===== src/rtl/event_tracker_pkg.sv =====
// Shared definitions for the event tracker: parameter defaults, the last_id
// width helper and the per-channel state record.
package event_tracker_pkg;

  localparam int unsigned NChDefault  = 4;
  localparam int unsigned CntWDefault = 8;
  // Widest counter any channel may be built with; the state record is sized for it.
  localparam int unsigned CntMaxW     = 16;

  // Per-channel state: sticky event flag, saturating count, saturation flag.
  typedef struct packed {
    logic               flag;
    logic [CntMaxW-1:0] count;
    logic               sat;
  } chan_state_t;

  // Width of a channel index; never narrower than one bit.
  function automatic int unsigned id_w(input int unsigned n_ch);
    return (n_ch <= 1) ? 1 : $clog2(n_ch);
  endfunction

endpackage


===== src/rtl/event_tracker_chan.sv =====
// Single event-tracker channel.
//   clk_i    : clock, all state on posedge
//   rst_ni   : synchronous active-low reset
//   acc_i    : accepted event this cycle (trig & en)
//   clr_i    : clear sticky flag, counter and saturation flag
//   pulse_o  : registered one-cycle pulse per accepted event
//   flag_o   : sticky "event has fired"
//   cnt_o    : saturating event count
//   sat_o    : sticky "event arrived while counter was full"
module event_tracker_chan
  import event_tracker_pkg::*;
#(
  parameter int unsigned CntW = CntWDefault
) (
  input  logic            clk_i,
  input  logic            rst_ni,
  input  logic            acc_i,
  input  logic            clr_i,
  output logic            pulse_o,
  output logic            flag_o,
  output logic [CntW-1:0] cnt_o,
  output logic            sat_o
);

  localparam logic [CntMaxW-1:0] CntMax = CntMaxW'((32'd1 << CntW) - 32'd1);

  chan_state_t state_d, state_q;
  logic        pulse_d, pulse_q;

  always_comb begin
    state_d      = state_q;
    pulse_d      = acc_i;
    // A same-cycle event wins over clear so it is never lost.
    state_d.flag = acc_i | (state_q.flag & ~clr_i);
    if (clr_i) begin
      // Clear restarts the count, counting a coincident event.
      state_d.count = {{(CntMaxW-1){1'b0}}, acc_i};
      state_d.sat   = 1'b0;
    end else if (acc_i) begin
      if (state_q.count == CntMax) begin
        state_d.sat = 1'b1;
      end else begin
        state_d.count = state_q.count + CntMaxW'(1);
      end
    end
  end

  always_ff @(posedge clk_i) begin
    if (!rst_ni) begin
      state_q <= '0;
      pulse_q <= 1'b0;
    end else begin
      state_q <= state_d;
      pulse_q <= pulse_d;
    end
  end

  assign pulse_o = pulse_q;
  assign flag_o  = state_q.flag;
  assign cnt_o   = state_q.count[CntW-1:0];
  assign sat_o   = state_q.sat;

endmodule


===== src/rtl/event_tracker.sv =====
// Multi-channel event tracker: per-channel pulse, sticky flag and saturating
// counter, plus the lowest-index most recent channel and global status.
//   clk        : clock;  rst_n : synchronous active-low reset
//   trig/en/clr: per-channel event strobe, enable mask, clear
//   triggered  : registered pulse per accepted event
//   last_event : sticky per-channel event bitmap; irq is its OR
//   cnt        : packed counts, channel i at [i*CNT_W +: CNT_W]
//   sat        : sticky per-channel saturation flags
//   last_id    : lowest channel accepted in the most recent accepting cycle
//   any_valid  : any event accepted since reset
module event_tracker
  import event_tracker_pkg::*;
#(
  parameter int unsigned N_CH  = NChDefault,
  parameter int unsigned CNT_W = CntWDefault,
  localparam int unsigned ID_W = id_w(N_CH)
) (
  input  logic                  clk,
  input  logic                  rst_n,
  input  logic [N_CH-1:0]       trig,
  input  logic [N_CH-1:0]       en,
  input  logic [N_CH-1:0]       clr,
  output logic [N_CH-1:0]       triggered,
  output logic [N_CH-1:0]       last_event,
  output logic [N_CH*CNT_W-1:0] cnt,
  output logic [N_CH-1:0]       sat,
  output logic [ID_W-1:0]       last_id,
  output logic                  any_valid,
  output logic                  irq
);

  logic [N_CH-1:0] acc;
  logic [ID_W-1:0] last_id_d, last_id_q;
  logic            any_valid_d, any_valid_q;

  assign acc = trig & en;

  for (genvar ch = 0; ch < N_CH; ch++) begin : g_chan
    event_tracker_chan #(
      .CntW (CNT_W)
    ) u_chan (
      .clk_i   (clk),
      .rst_ni  (rst_n),
      .acc_i   (acc[ch]),
      .clr_i   (clr[ch]),
      .pulse_o (triggered[ch]),
      .flag_o  (last_event[ch]),
      .cnt_o   (cnt[ch*CNT_W +: CNT_W]),
      .sat_o   (sat[ch])
    );
  end

  always_comb begin
    last_id_d = last_id_q;
    // Scan high to low so the lowest accepted index is written last.
    for (int i = int'(N_CH) - 1; i >= 0; i--) begin
      if (acc[i]) begin
        last_id_d = ID_W'(i);
      end
    end
    any_valid_d = any_valid_q | (|acc);
  end

  always_ff @(posedge clk) begin
    if (!rst_n) begin
      last_id_q   <= '0;
      any_valid_q <= 1'b0;
    end else begin
      last_id_q   <= last_id_d;
      any_valid_q <= any_valid_d;
    end
  end

  assign last_id   = last_id_q;
  assign any_valid = any_valid_q;
  assign irq       = |last_event;

endmodule


===== config.mk =====
export PLATFORM = ihp-sg13g2
export DESIGN_NAME = event_tracker
export DESIGN_NICKNAME = d
export VERILOG_FILES = /design/src/rtl/event_tracker_pkg.sv /design/src/rtl/event_tracker_chan.sv /design/src/rtl/event_tracker.sv
export SDC_FILE = /design/constraint.sdc
export NUM_CORES = 1
export LEC_CHECK = 0
export ABC_AREA = 1
export BUFFER_PORTS_ARGS = -buffer_cell sg13g2_buf_2
export CORE_MARGIN = 24
export CORE_UTILIZATION = 57
export DETAILED_ROUTE_END_ITERATION = 12
export GPL_TIMING_DRIVEN = 0
export PLACE_DENSITY = 0.91
export SLEW_MARGIN = 25
export SYNTH_ARGS = -nofsm -noshare
export SYNTH_HDL_FRONTEND = slang
export SYNTH_SLANG_ARGS = --single-unit
export TNS_END_PERCENT = 100

===== constraint.sdc =====
create_clock -name clk -period 1.2 [get_ports clk]
set_input_delay 0 -clock clk [delete_from_list [all_inputs] [get_ports clk]]
set_output_delay 0 -clock clk [all_outputs]
set_load 0.005 [all_outputs]

== After elaboration in Yosys (flattened, before gate mapping) ==
Index checks and enable logic that the tools add are counted.

* Add/subtract/negate cells: 4
* Multiply operators: 0
* Div/mod/pow operators: 0
* Order comparisons: 0
* Eq/ne operators: 8
* Shift-type cells: 0
* Mux-type cells: 19
* Bitwise gates (word level): 19
* Reductions and logical operators: 26

{| class="wikitable"
|+ Operators by type and width
! operator !! number
|-
| $add A16 B1 Y16 const B || 4
|-
| $eq A16 B8 Y1 const B || 4
|-
| $reduce_and A2 Y1 || 12
|-
| $mux W2 || 10
|-
| $reduce_bool A2 Y1 || 5
|-
| $reduce_or A2 Y1 || 5
|-
| $mux W1 || 9
|-
| $not A1 Y1 || 9
|-
| $ne A2 B2 Y1 const B || 4
|-
| $reduce_or A4 Y1 || 2
|-
| $or A1 B1 Y1 || 5
|-
| $and A1 B1 Y1 || 4
|-
| $and A4 B4 Y4 || 1
|-
| $reduce_bool A3 Y1 || 1
|-
| $reduce_or A3 Y1 || 1
|}

* Register bits after elaboration: 79
* Latch bits: 0
* RAM bits: 0
* Memory bits (read-only): 0
* Input bits: 14
* Output and inout bits: 48
* Word-level logic and storage cells: 99
* Memories kept: 0

== Depth between registers and ports, before layout ==
Gate-level depths: netlist of the first run.

* Depth in word-level cells: 4
* Gate-level depth with buffers: 12
* Mapped depth without buffers: 12

== Hierarchy ==
A second synthesis of the first run with hierarchy kept.

* Cells, all modules: 516
* Area total of the unflattened synthesis: 7547.9 um^2

{| class="wikitable"
|+ Modules (own cells, without submodules)
! module !! instances !! cells an instance !! area each (um^2) !! sequential area each (um^2)
|-
| event_tracker_chan || 4 || 122 || 1796.3 || 930.8
|-
| event_tracker || 1 || 28 || 362.9 || 147.0
|}

== Least setup slack after synthesis of the first run ==
OpenSTA, ideal clock, no wires.

* Path kind: reg-to-reg
* Start: register g_chan[2].u_chan.state_q, in the netlist g_chan[2].u_chan.cnt_o[0]
* End: register g_chan[2].u_chan.state_q[16] (netlist bit)
* Setup time: 0.120 ns
* Data arrival time: 1.014 ns
* Required time: 1.080 ns
* Path slack: 0.066 ns
* Cell stages (with the launch flop): 9
* Buffers on the path: 0
* Period minus slack after synthesis: 1.134 ns
* Cells stage by stage: dfrbpq_1 nor2b_2 nand2_2 nor2b_2 nand4_1 nor3_2 nand3_1 nand2_1 nor2b_2

* Longest elaborated chain between the ends: 3
* Elaborated cells between the ends (all ways): 4
* Classes of those cells: 1 x add/sub; 1 x eq/ne; 1 x bitwise; 1 x reduce/logical

{| class="wikitable"
|+ RTL lines
! item !! RTL line !! text
|-
| start, declared || event_tracker_chan.sv:27 || <nowiki>chan_state_t state_d, state_q;</nowiki>
|-
| start signal, assigned || event_tracker_chan.sv:53 || <nowiki>state_q <= state_d;</nowiki>
|-
| parallel branches: the longest is 3 deep, another holds $add A16 B1 Y16 || n/a ||
|}

Several ways; the timed one is not identified.
A chain may end at the register's enable or synchronous reset.

== Worst setup path in the final report of the first run ==
* Start: register g_chan[0].u_chan.state_q, in the netlist g_chan[0].u_chan.cnt_o[4]
* End: register g_chan[0].u_chan.state_q, in the netlist g_chan[0].u_chan.cnt_o[4]

* Longest elaborated chain between the ends: 3
* Elaborated cells between the ends (all ways): 4
* Classes of those cells: 1 x add/sub; 1 x eq/ne; 1 x bitwise; 1 x reduce/logical

{| class="wikitable"
|+ RTL lines
! item !! RTL line
|-
| start, declared || event_tracker_chan.sv:27
|-
| start signal, assigned || event_tracker_chan.sv:53
|-
| parallel branches: the longest is 3 deep, another holds $add A16 B1 Y16 || n/a
|}

Several ways; the timed one is not identified.

==> impl_results.html, run 1 <==
<table>
<tr><th>Metric</th><th>Value</th></tr>
<tr><th colspan="2">Critical path</th></tr>
<tr><td>Worst path cell trace</td><td>buf_1, buf_1, buf_1, buf_1, buf_1, buf_1, buf_1, buf_1, buf_1, buf_1, buf_1, buf_1, a21oi_1, nor3_1</td></tr>
<tr><td>Buffers plus inverters on the worst setup path</td><td>12</td></tr>
<tr><td>Largest driver fanout on the critical path</td><td>3</td></tr>
<tr><td>Reg2Reg Capture Point</td><td>g_chan[0].u_chan.cnt_o[4]$_SDFFE_PP0P_</td></tr>
<tr><td>Crit path max-delay family</td><td>buffers and inverters</td></tr>
<tr><td>Depth of the worst register-to-register path</td><td>14</td></tr>
<tr><td>Capturing element type of the critical path</td><td>flop</td></tr>
<tr><td>Startpoint of the worst register-to-register path</td><td>g_chan[0].u_chan.cnt_o[4]$_SDFFE_PP0P_</td></tr>
<tr><td>Critical Path Start Type</td><td>flop</td></tr>
<tr><td>Setup slack of the most critical reg-to-reg path</td><td>-0.17 ns</td></tr>
<tr><td>Endpoint required time on the critical path</td><td>1.40 ns</td></tr>
<tr><td>Endpoint arrival time on the critical path</td><td>1.57 ns</td></tr>
<tr><td>Largest stage delay on the critical path</td><td>0.20 ns</td></tr>
<tr><td>Library cell contributing the largest single delay on the critical path</td><td>sg13g2_dfrbpq_2</td></tr>
<tr><td>Cell mode on critical path</td><td>sg13g2_buf_1</td></tr>
<tr><td>Category of the critical setup timing path</td><td>reg -&gt; reg</td></tr>
<tr><th colspan="2">Logic synthesis</th></tr>
<tr><td>Ranking of synthesized cells by area</td><td>sg13g2_dfrbpq_1 (53%), sg13g2_nor2_1 (8.4%), sg13g2_nand2_1 (6.4%), sg13g2_nor3_1 (6.0%), sg13g2_inv_1 (5.8%)</td></tr>
<tr><td>Cell accounting for the most synthesized area</td><td>sg13g2_dfrbpq_1</td></tr>
<tr><td>Post-synth top area share</td><td>53.4%</td></tr>
<tr><td>Simple-gate share of the synthesized area</td><td>31.2%</td></tr>
<tr><td>Netlist area before placement</td><td>7240 µm²</td></tr>
<tr><td>Count of different cell masters after synthesis</td><td>26</td></tr>
<tr><td>Mean area per synthesized cell</td><td>14.3 µm²</td></tr>
<tr><td>Largest family of logic cells by synthesized area</td><td>simple AND/OR/NAND/NOR gates</td></tr>
<tr><td>Warnings from Yosys</td><td>1</td></tr>
<tr><td>Number of flip-flops and latches in the synthesized netlist</td><td>79</td></tr>
<tr><td>Sequential fraction of the synthesis area</td><td>53.4%</td></tr>
<tr><td>Xor-xnor portion of the synthesized cell area</td><td>0.200%</td></tr>
<tr><td>Number of cells produced by synthesis</td><td>506</td></tr>
<tr><td>Share of synthesized area spent on multiplexers</td><td>0%</td></tr>
<tr><td>Post-synthesis compound-gate area fraction</td><td>4.46%</td></tr>
<tr><th colspan="2">Power</th></tr>
<tr><td>Switching share of total power</td><td>15.7%</td></tr>
<tr><td>Register share of total power</td><td>64.7%</td></tr>
<tr><td>Clock group share of total power</td><td>30.8%</td></tr>
<tr><td>Net switching power</td><td>874 µW</td></tr>
<tr><td>Share of power burned in combinational logic</td><td>4.5%</td></tr>
<tr><td>Cell-internal power</td><td>4710 µW</td></tr>
<tr><td>Leakage power figure</td><td>0.212 µW</td></tr>
<tr><td>Peak supply drop</td><td>0.00507 V</td></tr>
<tr><td>Power Density</td><td>541 nW/µm²</td></tr>
<tr><th colspan="2">Timing</th></tr>
<tr><td>Final total negative setup slack</td><td>-1.45 ns</td></tr>
<tr><td>Smallest setup slack after layout</td><td>-0.174 ns</td></tr>
<tr><td>Finish-stage setup viols</td><td>29</td></tr>
<tr><td>Pins over their fanout limit</td><td>1</td></tr>
<tr><td>Transition time at the pin with the least slew margin</td><td>0.250 ns</td></tr>
<tr><td>Final count of pins violating max slew</td><td>0</td></tr>
<tr><td>Setup skew after layout</td><td>0.00644 ns</td></tr>
<tr><td>Worst slew margin relative to its limit</td><td>90.0%</td></tr>
<tr><td>Max Fclk</td><td>728 MHz</td></tr>
<tr><td>Part of the cycle the worst path needs</td><td>115%</td></tr>
<tr><td>Unrepaired setup endpoints after global routing</td><td>true</td></tr>
<tr><td>Count of endpoints failing hold in the final timing report</td><td>0</td></tr>
<tr><td>Tmin final</td><td>1.37 ns</td></tr>
<tr><th colspan="2">GRT</th></tr>
<tr><td>Total gr overflow</td><td>0</td></tr>
<tr><td>First-pass GRT wire length</td><td>24.1 mm</td></tr>
<tr><td>Vias in the first global route</td><td>3,798</td></tr>
<tr><td>Antenna violations before repair</td><td>0</td></tr>
<tr><td>Global-route usage over all layers</td><td>8.09%</td></tr>
<tr><td>Largest net degree at the start of global routing</td><td>17</td></tr>
<tr><th colspan="2">Finish</th></tr>
<tr><td>Share of layout cells above drive strength 1</td><td>31.5%</td></tr>
<tr><td>Area of combinational cells with multiple inputs</td><td>3030 µm²</td></tr>
<tr><td>Final non-filler cell total</td><td>780</td></tr>
<tr><td>Seq. cell area</td><td>3920 µm²</td></tr>
<tr><td>Fillcell total</td><td>384</td></tr>
<tr><td>Area delta synth-&gt;final</td><td>42.3%</td></tr>
<tr><td>Core occupancy in the finished layout</td><td>83.7%</td></tr>
<tr><td>Final #Nets</td><td>795</td></tr>
<tr><td>Number of inserted diodes</td><td>0</td></tr>
<tr><th colspan="2">Min path</th></tr>
<tr><td>Endpoint of the worst hold path</td><td>g_chan[0].u_chan.sat_o$_SDFFE_PP0P_</td></tr>
<tr><td>Number of cells on the worst hold path</td><td>5</td></tr>
<tr><td>Hold_sp</td><td>en[0]</td></tr>
<tr><td>Type of the most critical hold path</td><td>in -&gt; reg</td></tr>
<tr><th colspan="2">Place</th></tr>
<tr><td>DP Cell Count</td><td>652</td></tr>
<tr><td>IO Port Bufs</td><td>61</td></tr>
<tr><td>Final estimated routing congestion in global placement</td><td>0.552</td></tr>
<tr><td>Post-Place Setup Slack</td><td>-0.127 ns</td></tr>
<tr><td>Detailed placement HPWL</td><td>10.1 mm</td></tr>
<tr><th colspan="2">Routing</th></tr>
<tr><td>Via count of the routed design</td><td>4,431</td></tr>
<tr><td>DRT antenna net count</td><td>0</td></tr>
<tr><td>Total routed wirelength</td><td>19.4 mm</td></tr>
<tr><td>Routed length per placed instance</td><td>24.8 µm</td></tr>
<tr><td>Drt drc</td><td>0</td></tr>
<tr><td>DR vias/cell</td><td>5.68</td></tr>
<tr><td>Initial DRC Count</td><td>350</td></tr>
<tr><td>Detailed-router iteration count before antenna repair</td><td>5</td></tr>
<tr><th colspan="2">Clocking</th></tr>
<tr><td>Worst-case clock buffer depth</td><td>2</td></tr>
<tr><td>Clock buffers created by TritonCTS</td><td>17</td></tr>
<tr><td>Clock insertion delay at the later pin of the skew report</td><td>0.34 ns</td></tr>
<tr><td>TritonCTS clock tree</td><td>done</td></tr>
<tr><td>Clock Sinks</td><td>79</td></tr>
<tr><td>H-Tree Level Count</td><td>4</td></tr>
<tr><td>Clock root buffer master</td><td>sg13g2_buf_4</td></tr>
<tr><td>Reg clk slew, reported paths</td><td>0.04 ns</td></tr>
<tr><th colspan="2">Die</th></tr>
<tr><td>Height of the die</td><td>161 µm</td></tr>
<tr><td>Initial core utilization</td><td>58.8%</td></tr>
<tr><td>Die Wd</td><td>161 µm</td></tr>
<tr><td>Core region area</td><td>12,300 µm²</td></tr>
<tr><td>Number of cell rows</td><td>29</td></tr>
<tr><td>DIE AREA</td><td>25,800 µm²</td></tr>
<tr><td>Number of placed I/O pins</td><td>62</td></tr>
<tr><td>Tap cells</td><td>0</td></tr>
<tr><th colspan="2">Status</th></tr>
<tr><td>Outcome</td><td>finished, violations left</td></tr>
<tr><td>Violations in the final reports</td><td>fanout limit, setup timing</td></tr>
<tr><th colspan="2">Flow run</th></tr>
<tr><td>Count of max-cap constraint violations</td><td>0</td></tr>
</table>
-- how the worst max path moves through the flow --
stage,start,end,depth (start not counted),slack [ns]
after floorplan,g_chan[2].u_chan.cnt_o[0]$_SDFFE_PN0P_,g_chan[2].u_chan.state_q[16]$_SDFFE_PP0P_,8,0.07
after global placement,g_chan[2].u_chan.cnt_o[0]$_SDFFE_PN0P_,g_chan[2].u_chan.state_q[16]$_SDFFE_PP0P_,8,-0.06
after detailed placement,g_chan[3].u_chan.cnt_o[0]$_SDFFE_PN0P_,g_chan[3].u_chan.state_q[14]$_SDFFE_PP0P_,10,-0.13
after CTS,g_chan[0].u_chan.cnt_o[4]$_SDFFE_PP0P_,g_chan[0].u_chan.state_q[16]$_SDFFE_PP0P_,10,-0.003
after global routing,g_chan[0].u_chan.cnt_o[4]$_SDFFE_PP0P_,g_chan[0].u_chan.cnt_o[4]$_SDFFE_PP0P_,14,-0.23
final,g_chan[0].u_chan.cnt_o[4]$_SDFFE_PP0P_,g_chan[0].u_chan.cnt_o[4]$_SDFFE_PP0P_,14,-0.17
-- power by group through the flow --
stage | registers, µW | clock network, µW | logic (µW)
after detailed placement | 3640 | 0 | 169
after global placement | 3640 | 0 | 159
after CTS | 3610 | 1690 | 208
final | 3610 | 1720 | 253
after floorplan | 3640 | 0 | 98.2
after global routing | 3610 | 1840 | 276
-- cells by family (layout without fill, tap and decap cells) --
group           after synthesis  after routing
compound gates               34             34
xor+xnor                      1              1
buf+inv                     125            321
flops                        79             79
other cells                   1             79
simple gates                266            266
-- through the flow --
step | hold WS, ns | total power (µW) | instance area (µm²)
after floorplan | 0.0978 | 3730 | 7810
after global placement | 0.180 | 3800 | 8360
after detailed placement | 0.182 | 3810 | 8410
after CTS | 0.0164 | 5500 | 9500
after global routing | 0.0189 | 5730 | 10300
final | 0.0408 | 5580 | 10300
-- placed cells by master (no fill, tap or decap) --
master / netlist / final
sg13g2_nand3_1: 11 / 11
sg13g2_nor3_2: 4 / 26
sg13g2_buf_8: 0 / 18
sg13g2_nor4_2: 0 / 1
sg13g2_or4_1: 1 / 1
sg13g2_nand3b_1: 3 / 3
sg13g2_nor3_1: 48 / 26
sg13g2_dlygate4sd3_1: 0 / 15
sg13g2_nand2_2: 7 / 29
sg13g2_a21oi_2: 0 / 3
sg13g2_nor2b_2: 5 / 14
sg13g2_nor2b_1: 14 / 5
sg13g2_o21ai_1: 5 / 5
sg13g2_inv_4: 0 / 1
sg13g2_buf_4: 0 / 1
sg13g2_and3_1: 3 / 3
sg13g2_nand4_1: 10 / 10
sg13g2_a21oi_1: 25 / 22
sg13g2_dfrbpq_2: 0 / 28
sg13g2_a21o_1: 4 / 4
sg13g2_tiehi: 1 / 79
sg13g2_nor2_2: 3 / 40
sg13g2_and2_1: 4 / 3
sg13g2_inv_2: 1 / 13
sg13g2_nand2b_1: 3 / 3
sg13g2_nor4_1: 2 / 1
sg13g2_nand2_1: 64 / 42
sg13g2_and2_2: 0 / 1
sg13g2_buf_1: 46 / 137
sg13g2_inv_1: 77 / 65
sg13g2_nor2_1: 84 / 47
sg13g2_dfrbpq_1: 79 / 51
sg13g2_xor2_1: 1 / 1
sg13g2_buf_2: 1 / 71
-- tightest hold or removal path, cell delays in order --
cell,delay [ns]
sg13g2_buf_2,0.06
sg13g2_nand2_2,0.06
sg13g2_inv_1,0.09
sg13g2_a21oi_1,0.09
sg13g2_nor2_1,0.03
-- timing repair --
action                     in CTS  in global routing
gates resized for setup        37                110
setup buffers                  48                 49
hold buffers                   15                  1
hold endpoints to repair       23                  1
cloned                          0                  0
pin swaps                      13                 37
setup endpoints to repair      20                 57
-- area by class of cell --
class / count / area share (%)
Sequential cell: 79 / 38.0
Tie cell: 79 / 5.56
Timing Repair Buffer: 178 / 15.4
Clock buffer: 17 / 3.80
Buffer: 47 / 3.33
Clock inverter: 1 / 0.0528
Inverter: 78 / 4.40
Multi-Input combinational cell: 301 / 29.4
-- metal layers --
layer,track usage (%),routed length [µm],part of all wire [%],vias up
Metal1,-,-,-,2087
Metal2,22.6,10100,52,2043
Metal3,10.9,7170,37,293
Metal4,0.226,2040,11,8
Metal5,0,44,0.23,-
-- state kept, by name, indices dropped and copies added, names as in the netlist --
name                   count
g_chan.u_chan.sat_o        4
g_chan.u_chan.pulse_o      4
g_chan.u_chan.cnt_o       32
last_id                    2
any_valid                  1
g_chan.u_chan.state_q     32
g_chan.u_chan.flag_o       4
-- cell usage after synthesis --
master	n
sg13g2_nor2_1	84
sg13g2_nand2b_1	3
sg13g2_nand3_1	11
sg13g2_or4_1	1
sg13g2_nor2b_2	5
sg13g2_tiehi	1
sg13g2_o21ai_1	5
sg13g2_nor4_1	2
sg13g2_nand3b_1	3
sg13g2_nor2b_1	14
sg13g2_a21oi_1	25
sg13g2_and3_1	3
sg13g2_and2_1	4
sg13g2_inv_1	77
sg13g2_nor2_2	3
sg13g2_a21o_1	4
sg13g2_buf_2	1
sg13g2_xor2_1	1
sg13g2_buf_1	46
sg13g2_nand4_1	10
sg13g2_nand2_1	64
sg13g2_nor3_1	48
sg13g2_nand2_2	7
sg13g2_dfrbpq_1	79
sg13g2_nor3_2	4
sg13g2_inv_2	1
No activity file was read; power rests on OpenSTA's default activity.
==> inputs of run 2 (changes only) <==
PLACE_DENSITY = not set   (was 0.91)
PLACE_DENSITY_LB_ADDON = 0.12   (was not set)
==> run 2 against run 1 <==
The run still ends with fanout limit, setup timing unresolved. Largest power group unchanged. Routed wire length is 27% lower. Via count is 16% lower. Largest cell class unchanged. Maximum frequency is 8.1% higher. Sequential power hardly changed. Global-route usage is 0.93 points lower. Critical path type unchanged. Clock power is 3% lower. Clock-buffer cell count stayed put.
==> impl_results.html, run 2 (synthesis gave the netlist of run 1 again) <==
<table>
<tr><th>Metric</th><th>Value</th></tr>
<tr><th colspan="2">Status</th></tr>
<tr><td>Outcome</td><td>finished, violations left</td></tr>
<tr><td>Violations in the final reports</td><td>fanout limit, setup timing</td></tr>
<tr><th colspan="2">Place</th></tr>
<tr><td>Detailed placement HPWL</td><td>9.71 mm (-3.5%)</td></tr>
<tr><td>IO Port Bufs</td><td>61 (unchanged)</td></tr>
<tr><td>Total cell area at the placement stage</td><td>8410 µm² (unchanged)</td></tr>
<tr><td>Final estimated routing congestion in global placement</td><td>0.535 (-3.2%)</td></tr>
<tr><td>Post-Place Setup Slack</td><td>-0.136 ns (-0.00855 ns)</td></tr>
<tr><th colspan="2">Timing</th></tr>
<tr><td>Worst slew margin relative to its limit</td><td>91.2% (+1.2 points)</td></tr>
<tr><td>Unrepaired setup endpoints after global routing</td><td>true</td></tr>
<tr><td>Hold Worst Slack</td><td>0.00800 ns (-0.0328 ns)</td></tr>
<tr><td>Transition time at the pin with the least slew margin</td><td>0.220 ns (-0.0296 ns)</td></tr>
<tr><td>Setup skew after layout</td><td>0.00328 ns (-0.00316 ns)</td></tr>
<tr><td>Pins over their fanout limit</td><td>1 (unchanged)</td></tr>
<tr><td>Tmin final</td><td>1.27 ns (-0.103 ns)</td></tr>
<tr><td>Final count of pins violating max slew</td><td>0 (unchanged)</td></tr>
<tr><td>Finish-stage setup viols</td><td>3 (-90%)</td></tr>
<tr><td>Smallest setup slack after layout</td><td>-0.0716 ns (+0.103 ns)</td></tr>
<tr><td>Count of endpoints failing hold in the final timing report</td><td>0 (unchanged)</td></tr>
<tr><td>Max Fclk</td><td>786 MHz (+8.1%)</td></tr>
<tr><td>Part of the cycle the worst path needs</td><td>106% (-8.6 points)</td></tr>
<tr><th colspan="2">Routing</th></tr>
<tr><td>Routed Metal2 length</td><td>7.97 mm (-21%)</td></tr>
<tr><td>Initial DRC Count</td><td>280 (-20%)</td></tr>
<tr><td>Detailed-router iteration count before antenna repair</td><td>4 (-1)</td></tr>
<tr><td>DRT antenna net count</td><td>0 (unchanged)</td></tr>
<tr><td>Routed length per placed instance</td><td>19.0 µm (-24%)</td></tr>
<tr><td>Length of routed Metal4 wiring</td><td>670 µm (-67%)</td></tr>
<tr><td>DR vias/cell</td><td>5.00 (-12%)</td></tr>
<tr><td>Metal3 Routed Length</td><td>5.49 mm (-23%)</td></tr>
<tr><td>Drt drc</td><td>0 (unchanged)</td></tr>
<tr><td>Via count of the routed design</td><td>3,730 (-16%)</td></tr>
<tr><td>Total routed wirelength</td><td>14.1 mm (-27%)</td></tr>
<tr><th colspan="2">Die</th></tr>
<tr><td>DIE AREA</td><td>25,800 µm² (unchanged)</td></tr>
<tr><td>Tap cells</td><td>0 (unchanged)</td></tr>
<tr><td>Core region area</td><td>12,300 µm² (unchanged)</td></tr>
<tr><td>Number of cell rows</td><td>29 (unchanged)</td></tr>
<tr><td>Height of the die</td><td>161 µm (unchanged)</td></tr>
<tr><td>Die Wd</td><td>161 µm (unchanged)</td></tr>
<tr><td>Initial core utilization</td><td>58.8% (unchanged)</td></tr>
<tr><td>Number of placed I/O pins</td><td>62 (unchanged)</td></tr>
<tr><th colspan="2">GRT</th></tr>
<tr><td>Global-route usage over all layers</td><td>7.16% (-0.93 points)</td></tr>
<tr><td>Antenna violations before repair</td><td>0 (unchanged)</td></tr>
<tr><td>First-pass GRT wire length</td><td>21.4 mm (-11%)</td></tr>
<tr><td>Vias in the first global route</td><td>3,567 (-6.1%)</td></tr>
<tr><td>Largest net degree at the start of global routing</td><td>17 (unchanged)</td></tr>
<tr><td>Total gr overflow</td><td>0 (unchanged)</td></tr>
<tr><th colspan="2">Clocking</th></tr>
<tr><td>Clock insertion delay at the later pin of the skew report</td><td>0.33 ns (about the same)</td></tr>
<tr><td>Clock root buffer master</td><td>sg13g2_buf_4</td></tr>
<tr><td>H-Tree Level Count</td><td>4 (unchanged)</td></tr>
<tr><td>Clock Sinks</td><td>79 (unchanged)</td></tr>
<tr><td>Worst-case clock buffer depth</td><td>2 (unchanged)</td></tr>
<tr><td>TritonCTS clock tree</td><td>done</td></tr>
<tr><td>Reg clk slew, reported paths</td><td>0.03 ns (about the same)</td></tr>
<tr><td>Clock buffers created by TritonCTS</td><td>17 (unchanged)</td></tr>
<tr><th colspan="2">Finish</th></tr>
<tr><td>Core occupancy in the finished layout</td><td>79.9% (-3.8 points)</td></tr>
<tr><td>Share of layout cells above drive strength 1</td><td>26.1% (-5.4 points)</td></tr>
<tr><td>Number of inserted diodes</td><td>0 (unchanged)</td></tr>
<tr><td>Leading cell type in the layout, fill and taps excluded</td><td>sg13g2_buf_1</td></tr>
<tr><td>Final cell area excluding filler cells</td><td>9840 µm² (-4.5%)</td></tr>
<tr><td>Area delta synth-&gt;final</td><td>35.9%</td></tr>
<tr><td>Most frequent cells in the layout</td><td>sg13g2_buf_1 (108), sg13g2_tiehi (79), sg13g2_inv_1 (71)</td></tr>
<tr><td>Final #Nets</td><td>761 (-4.3%)</td></tr>
<tr><th colspan="2">Critical path</th></tr>
<tr><td>Capturing element type of the critical path</td><td>flop</td></tr>
<tr><td>Crit. Startpoint</td><td>g_chan[2].u_chan.cnt_o[2]$_SDFFE_PP0P_</td></tr>
<tr><td>Category of the critical setup timing path</td><td>reg -&gt; reg</td></tr>
<tr><td>Capture point of the worst path</td><td>g_chan[2].u_chan.state_q[15]$_SDFFE_PP0P_</td></tr>
<tr><td>Startpoint of the worst register-to-register path</td><td>g_chan[2].u_chan.cnt_o[2]$_SDFFE_PP0P_</td></tr>
<tr><td>Reg2Reg Capture Point</td><td>g_chan[2].u_chan.state_q[15]$_SDFFE_PP0P_</td></tr>
<tr><td>Setup slack of the most critical reg-to-reg path</td><td>-0.07 ns (+0.10 ns)</td></tr>
<tr><td>Endpoint arrival time on the critical path</td><td>1.48 ns (-0.09 ns)</td></tr>
<tr><td>Depth of the worst register-to-register path</td><td>11 (-3)</td></tr>
<tr><td>Critical Path Start Type</td><td>flop</td></tr>
<tr><td>Largest driver fanout on the critical path</td><td>5 (+2)</td></tr>
<tr><td>Endpoint required time on the critical path</td><td>1.41 ns (about the same)</td></tr>
<tr><th colspan="2">Power</th></tr>
<tr><td>Power Density</td><td>559 nW/µm² (+3.2%)</td></tr>
<tr><td>Peak supply drop</td><td>0.00972 V (+92%)</td></tr>
<tr><td>Power after layout</td><td>5500 µW (-1.5%)</td></tr>
<tr><td>Leakage power figure</td><td>0.212 µW (+0.10%)</td></tr>
<tr><th colspan="2">Min path</th></tr>
<tr><td>Type of the most critical hold path</td><td>in -&gt; reg</td></tr>
<tr><td>Hold_sp</td><td>rst_n</td></tr>
<tr><th colspan="2">Flow run</th></tr>
<tr><td>Count of max-cap constraint violations</td><td>0 (unchanged)</td></tr>
</table>
-- run 2: changes by cell type in the layout (fill, tap and decap cells not counted), sizes merged --
cell and change:
buf -34
-- run 2: timing repair --
action | in CTS | in global routing
pin swaps | 11 | 23
endpoints found under the setup margin | 16 | 55
gates cloned | 0 | 0
gates resized for setup | 16 | 79
hold buffers | 15 | 0
hold endpoints to repair | 20 | 0
setup buffers | 29 | 35
-- run 2: critical path, cell delays in order (launching register included) --
cell and delay (ns):
sg13g2_dfrbpq_1 0.20, sg13g2_nand2_1 0.07, sg13g2_inv_1 0.04, sg13g2_nand2_2 0.07, sg13g2_nor2b_2 0.07, sg13g2_nand4_1 0.17, sg13g2_nor3_2 0.18, sg13g2_buf_1 0.13
sg13g2_nand2_2 0.07, sg13g2_nor2_2 0.07, sg13g2_nor2_1 0.04, sg13g2_nor2_1 0.05
-- run 2: how the worst min path moves through the flow --
stage	end	slack, ns	cells past startpoint
floorplan	last_id[0]$_SDFFE_PP0P_	0.1	2
detailed placement	last_id[0]$_SDFFE_PP0P_	0.19	3
global route	g_chan[2].u_chan.cnt_o[0]$_SDFFE_PN0P_	0.01	4
finish	g_chan[2].u_chan.cnt_o[0]$_SDFFE_PN0P_	0.008	4
global placement	last_id[0]$_SDFFE_PP0P_	0.19	3
CTS	g_chan[2].u_chan.cnt_o[0]$_SDFFE_PN0P_	0.002	4
-- run 2: per-layer routing --
| metal | GRT usage, % | part of all wire (%) | vias to the layer above |
|---|---|---|---|
| Metal1 | - | - | 2014 |
| Metal2 | 19.4 | 56 | 1593 |
| Metal3 | 10.3 | 39 | 120 |
| Metal4 | 0 | 4.7 | 3 |
| Metal5 | 0 | 0.11 | - |
-- run 2: final cells by class --
type	instances	area, µm²
Multi-Input combinational cell	301	2860
Clock inverter	1	5.44
Inverter	78	439
Sequential cell	79	3920
Fill cell	531	2470
Tie cell	79	573
Clock buffer	17	392
Timing Repair Buffer	144	1310
Buffer	47	343
-- run 2: per-stage QoR --
stage,TNS (ns),cells
6_report,-0.179,746
5_1_grt,-1.84,746
4_1_cts,-0.00697,714
3_5_place_dp,-1.00,652
3_3_place_gp,-0.467,645
2_1_floorplan,0,584
-- run 2: where the power goes --
part           internal (µW)  switching (µW)
clock network           1010             661
registers               3600            10.5
logic                   94.8             128
total                   4700             799
==> inputs of run 3 (changes only) <==
CTS_BUF_LIST = sg13g2_buf_8 sg13g2_buf_16   (was not set)
==> run 3 against run 2 <==
The flow still finishes with violations (fanout limit, setup timing). Final area is 5.0% higher. Via count is 4.0% higher. Combinational power is 3% higher. Die area stayed put. Critical path type unchanged.
==> impl_results.html, run 3 (synthesis gave the netlist of run 1 again) <==
<table>
<tr><th>Metric</th><th>Value</th></tr>
<tr><th colspan="2">Critical path</th></tr>
<tr><td>Buffers plus inverters on the worst setup path</td><td>1 (-1)</td></tr>
<tr><td>Worst path cell trace</td><td>nand2_2, nor2b_2, nand2_2, nor2b_2, nand4_1, nor3_2, buf_1, nand2_2, nor2_2, nor2_1, nor2_1</td></tr>
<tr><td>Library cell contributing the largest single delay on the critical path</td><td>sg13g2_dfrbpq_2</td></tr>
<tr><td>Largest driver fanout on the critical path</td><td>5 (unchanged)</td></tr>
<tr><td>Largest stage delay on the critical path</td><td>0.20 ns (about the same)</td></tr>
<tr><td>Endpoint required time on the critical path</td><td>1.37 ns (-0.04 ns)</td></tr>
<tr><td>Capturing element type of the critical path</td><td>flop</td></tr>
<tr><td>Crit path max-delay family</td><td>simple AND/OR/NAND/NOR gates</td></tr>
<tr><td>Cell mode on critical path</td><td>sg13g2_nand2_2</td></tr>
<tr><td>Endpoint arrival time on the critical path</td><td>1.44 ns (-0.04 ns)</td></tr>
<tr><td>Category of the critical setup timing path</td><td>reg -&gt; reg</td></tr>
<tr><td>Critical Path Start Type</td><td>flop</td></tr>
<tr><th colspan="2">Clocking</th></tr>
<tr><td>Clock buffers created by TritonCTS</td><td>17 (unchanged)</td></tr>
<tr><td>Clock Sinks</td><td>79 (unchanged)</td></tr>
<tr><td>Reg clk slew, reported paths</td><td>0.03 ns (about the same)</td></tr>
<tr><td>TritonCTS clock tree</td><td>done</td></tr>
<tr><td>Clock insertion delay at the later pin of the skew report</td><td>0.29 ns (-0.04 ns)</td></tr>
<tr><td>Worst-case clock buffer depth</td><td>2 (unchanged)</td></tr>
<tr><td>H-Tree Level Count</td><td>4 (unchanged)</td></tr>
<tr><td>Clock root buffer master</td><td>sg13g2_buf_8</td></tr>
<tr><th colspan="2">Timing</th></tr>
<tr><td>Pins over their fanout limit</td><td>1 (unchanged)</td></tr>
<tr><td>Part of the cycle the worst path needs</td><td>105% (-0.70 points)</td></tr>
<tr><td>Tmin final</td><td>1.26 ns (-0.00844 ns)</td></tr>
<tr><td>Final count of pins violating max slew</td><td>0 (unchanged)</td></tr>
<tr><td>Finish-stage setup viols</td><td>10 (+7)</td></tr>
<tr><td>Unrepaired setup endpoints after global routing</td><td>true</td></tr>
<tr><td>Count of endpoints failing hold in the final timing report</td><td>0 (unchanged)</td></tr>
<tr><td>Hold Worst Slack</td><td>0.0633 ns (+0.0553 ns)</td></tr>
<tr><td>Transition time at the pin with the least slew margin</td><td>0.200 ns (-0.0205 ns)</td></tr>
<tr><td>Max Fclk</td><td>792 MHz (+0.67%)</td></tr>
<tr><td>Worst slew margin relative to its limit</td><td>92.0% (+0.82 points)</td></tr>
<tr><td>Smallest setup slack after layout</td><td>-0.0632 ns (+0.00844 ns)</td></tr>
<tr><td>Setup skew after layout</td><td>0.00630 ns (+0.00301 ns)</td></tr>
<tr><th colspan="2">Place</th></tr>
<tr><td>Final estimated routing congestion in global placement</td><td>0.535 (unchanged)</td></tr>
<tr><td>Post-Place Setup Slack</td><td>-0.136 ns (unchanged)</td></tr>
<tr><td>IO Port Bufs</td><td>61 (unchanged)</td></tr>
<tr><td>Detailed placement HPWL</td><td>9.71 mm (unchanged)</td></tr>
<tr><th colspan="2">GRT</th></tr>
<tr><td>Metal2 capacity usage during global routing</td><td>20.4% (+0.98 points)</td></tr>
<tr><td>Total gr overflow</td><td>0 (unchanged)</td></tr>
<tr><td>Routing layer with the top usage in global route</td><td>Metal2</td></tr>
<tr><td>Antenna violations before repair</td><td>0 (unchanged)</td></tr>
<tr><td>Largest net degree at the start of global routing</td><td>17 (unchanged)</td></tr>
<tr><td>Grt Metal4 use</td><td>0% (unchanged)</td></tr>
<tr><td>Global-route usage over all layers</td><td>7.33% (+0.17 points)</td></tr>
<tr><td>Global Route Metal3 Usage</td><td>10.1% (-0.16 points)</td></tr>
<tr><td>Vias in the first global route</td><td>3,578 (+0.31%)</td></tr>
<tr><td>First-pass GRT wire length</td><td>22.0 mm (+2.6%)</td></tr>
<tr><th colspan="2">Die</th></tr>
<tr><td>Height of the die</td><td>161 µm (unchanged)</td></tr>
<tr><td>Initial core utilization</td><td>58.8% (unchanged)</td></tr>
<tr><td>Number of cell rows</td><td>29 (unchanged)</td></tr>
<tr><td>DIE AREA</td><td>25,800 µm² (unchanged)</td></tr>
<tr><td>Core region area</td><td>12,300 µm² (unchanged)</td></tr>
<tr><td>Tap cells</td><td>0 (unchanged)</td></tr>
<tr><td>Number of placed I/O pins</td><td>62 (unchanged)</td></tr>
<tr><td>Die Wd</td><td>161 µm (unchanged)</td></tr>
<tr><th colspan="2">Finish</th></tr>
<tr><td>Fillcell total</td><td>460 (-13%)</td></tr>
<tr><td>Number of inserted diodes</td><td>0 (unchanged)</td></tr>
<tr><td>Seq. cell area</td><td>3920 µm² (unchanged)</td></tr>
<tr><td>Area delta synth-&gt;final</td><td>42.7%</td></tr>
<tr><td>Final #Nets</td><td>769 (+1.1%)</td></tr>
<tr><td>Share of layout cells above drive strength 1</td><td>28.6% (+2.5 points)</td></tr>
<tr><td>Area of combinational cells with multiple inputs</td><td>2940 µm² (+2.7%)</td></tr>
<tr><td>Most frequent cells in the layout</td><td>sg13g2_buf_1 (114), sg13g2_tiehi (79), sg13g2_buf_2 (70)</td></tr>
<tr><td>Leading cell type in the layout, fill and taps excluded</td><td>sg13g2_buf_1</td></tr>
<tr><th colspan="2">Status</th></tr>
<tr><td>Violations in the final reports</td><td>fanout limit, setup timing</td></tr>
<tr><td>Outcome</td><td>finished, violations left</td></tr>
<tr><th colspan="2">Power</th></tr>
<tr><td>Peak supply drop</td><td>0.00655 V (-33%)</td></tr>
<tr><td>Register share of total power</td><td>54.2% (-11 points)</td></tr>
<tr><td>Power Density</td><td>646 nW/µm² (+16%)</td></tr>
<tr><td>Clock group share of total power</td><td>42.4% (+12 points)</td></tr>
<tr><td>Net switching power</td><td>985 µW (+23%)</td></tr>
<tr><td>Switching share of total power</td><td>14.7% (+0.21 points)</td></tr>
<tr><td>Leakage power figure</td><td>0.199 µW (-6.0%)</td></tr>
<tr><td>Cell-internal power</td><td>5690 µW (+21%)</td></tr>
<tr><td>Share of power burned in combinational logic</td><td>3.4% (-0.7 points)</td></tr>
<tr><th colspan="2">Min path</th></tr>
<tr><td>Type of the most critical hold path</td><td>in -&gt; reg</td></tr>
<tr><th colspan="2">Routing</th></tr>
<tr><td>Total routed wirelength</td><td>15.5 mm (+9.8%)</td></tr>
<tr><td>Via count of the routed design</td><td>3,879 (+4.0%)</td></tr>
<tr><td>Drt drc</td><td>0 (unchanged)</td></tr>
<tr><td>DR vias/cell</td><td>5.14 (+2.9%)</td></tr>
<tr><td>DRT antenna net count</td><td>0 (unchanged)</td></tr>
<tr><td>Detailed-router iteration count before antenna repair</td><td>4 (unchanged)</td></tr>
<tr><td>Initial DRC Count</td><td>301 (+7.5%)</td></tr>
<tr><td>Routed length per placed instance</td><td>20.6 µm (+8.7%)</td></tr>
<tr><th colspan="2">Flow run</th></tr>
<tr><td>Count of max-cap constraint violations</td><td>0 (unchanged)</td></tr>
</table>
run 3: tightest hold or removal path, stage by stage:
cell	delay, ns
sg13g2_buf_2	0.06
sg13g2_nand2_1	0.06
sg13g2_nand2_1	0.09
sg13g2_nor2_1	0.07
sg13g2_nor3_1	0.04
run 3: what timing repair did:
item	CTS	global route
setup endpoints to repair	18	57
gates resized for setup	23	94
setup buffers	27	60
hold buffers	14	0
hold endpoints to repair	18	0
pin swaps	12	31
run 3: worst paths after layout:
check,startpoint,endpoint,slack [ns],cells after the start
hold reg to reg,g_chan[0].u_chan.cnt_o[4]$_SDFFE_PP0P_,g_chan[0].u_chan.cnt_o[4]$_SDFFE_PP0P_,0.30,2
setup / recovery,g_chan[2].u_chan.cnt_o[4]$_SDFFE_PP0P_,g_chan[2].u_chan.state_q[15]$_SDFFE_PP0P_,-0.06,11
hold / removal,en[3],last_id[1]$_SDFFE_PP0P_,0.06,5
setup reg to reg,g_chan[2].u_chan.cnt_o[4]$_SDFFE_PP0P_,g_chan[2].u_chan.state_q[15]$_SDFFE_PP0P_,-0.06,11
run 3: power groups by stage:
stage	combinational, µW	clock [µW]	sequential (µW)
2_1_floorplan	98.2	0	3640
3_3_place_gp	162	0	3640
3_5_place_dp	170	0	3640
4_1_cts	205	2860	3610
5_1_grt	256	2960	3620
6_report	229	2830	3620
run 3: layout make-up:
type / count / share of cell area [%]
tie cells: 79 / 5.55
clock inverters: 1 / 0.0527
plain buffers: 47 / 3.32
flip-flops and latches: 79 / 37.9
multi-input cells: 301 / 28.4
clock buffers: 17 / 7.25
inverters: 78 / 4.30
repair buffers: 152 / 13.2
run 3: per-stage QoR:
| step | util, % | instances | setup TNS (ns) | total power [µW] | cell area [µm²] |
|---|---|---|---|---|---|
| after floorplan | - | 584 | 0 | 3730 | 7810 |
| after global placement | 67.9 | 645 | -0.467 | 3800 | 8360 |
| after detailed placement | 68.3 | 652 | -1.00 | 3810 | 8410 |
| after CTS | 78.5 | 711 | -0.00677 | 6680 | 9660 |
| after global routing | 83.9 | 754 | -3.08 | 6830 | 10300 |
| final | 83.9 | 754 | -0.369 | 6680 | 10300 |
run 3: metal layers:
| layer | share of wire (%) | routed length (µm) |
|---|---|---|
| Metal2 | 59 | 9160 |
| Metal3 | 36 | 5670 |
| Metal4 | 4.5 | 697 |
| Metal5 | 0.084 | 13 |
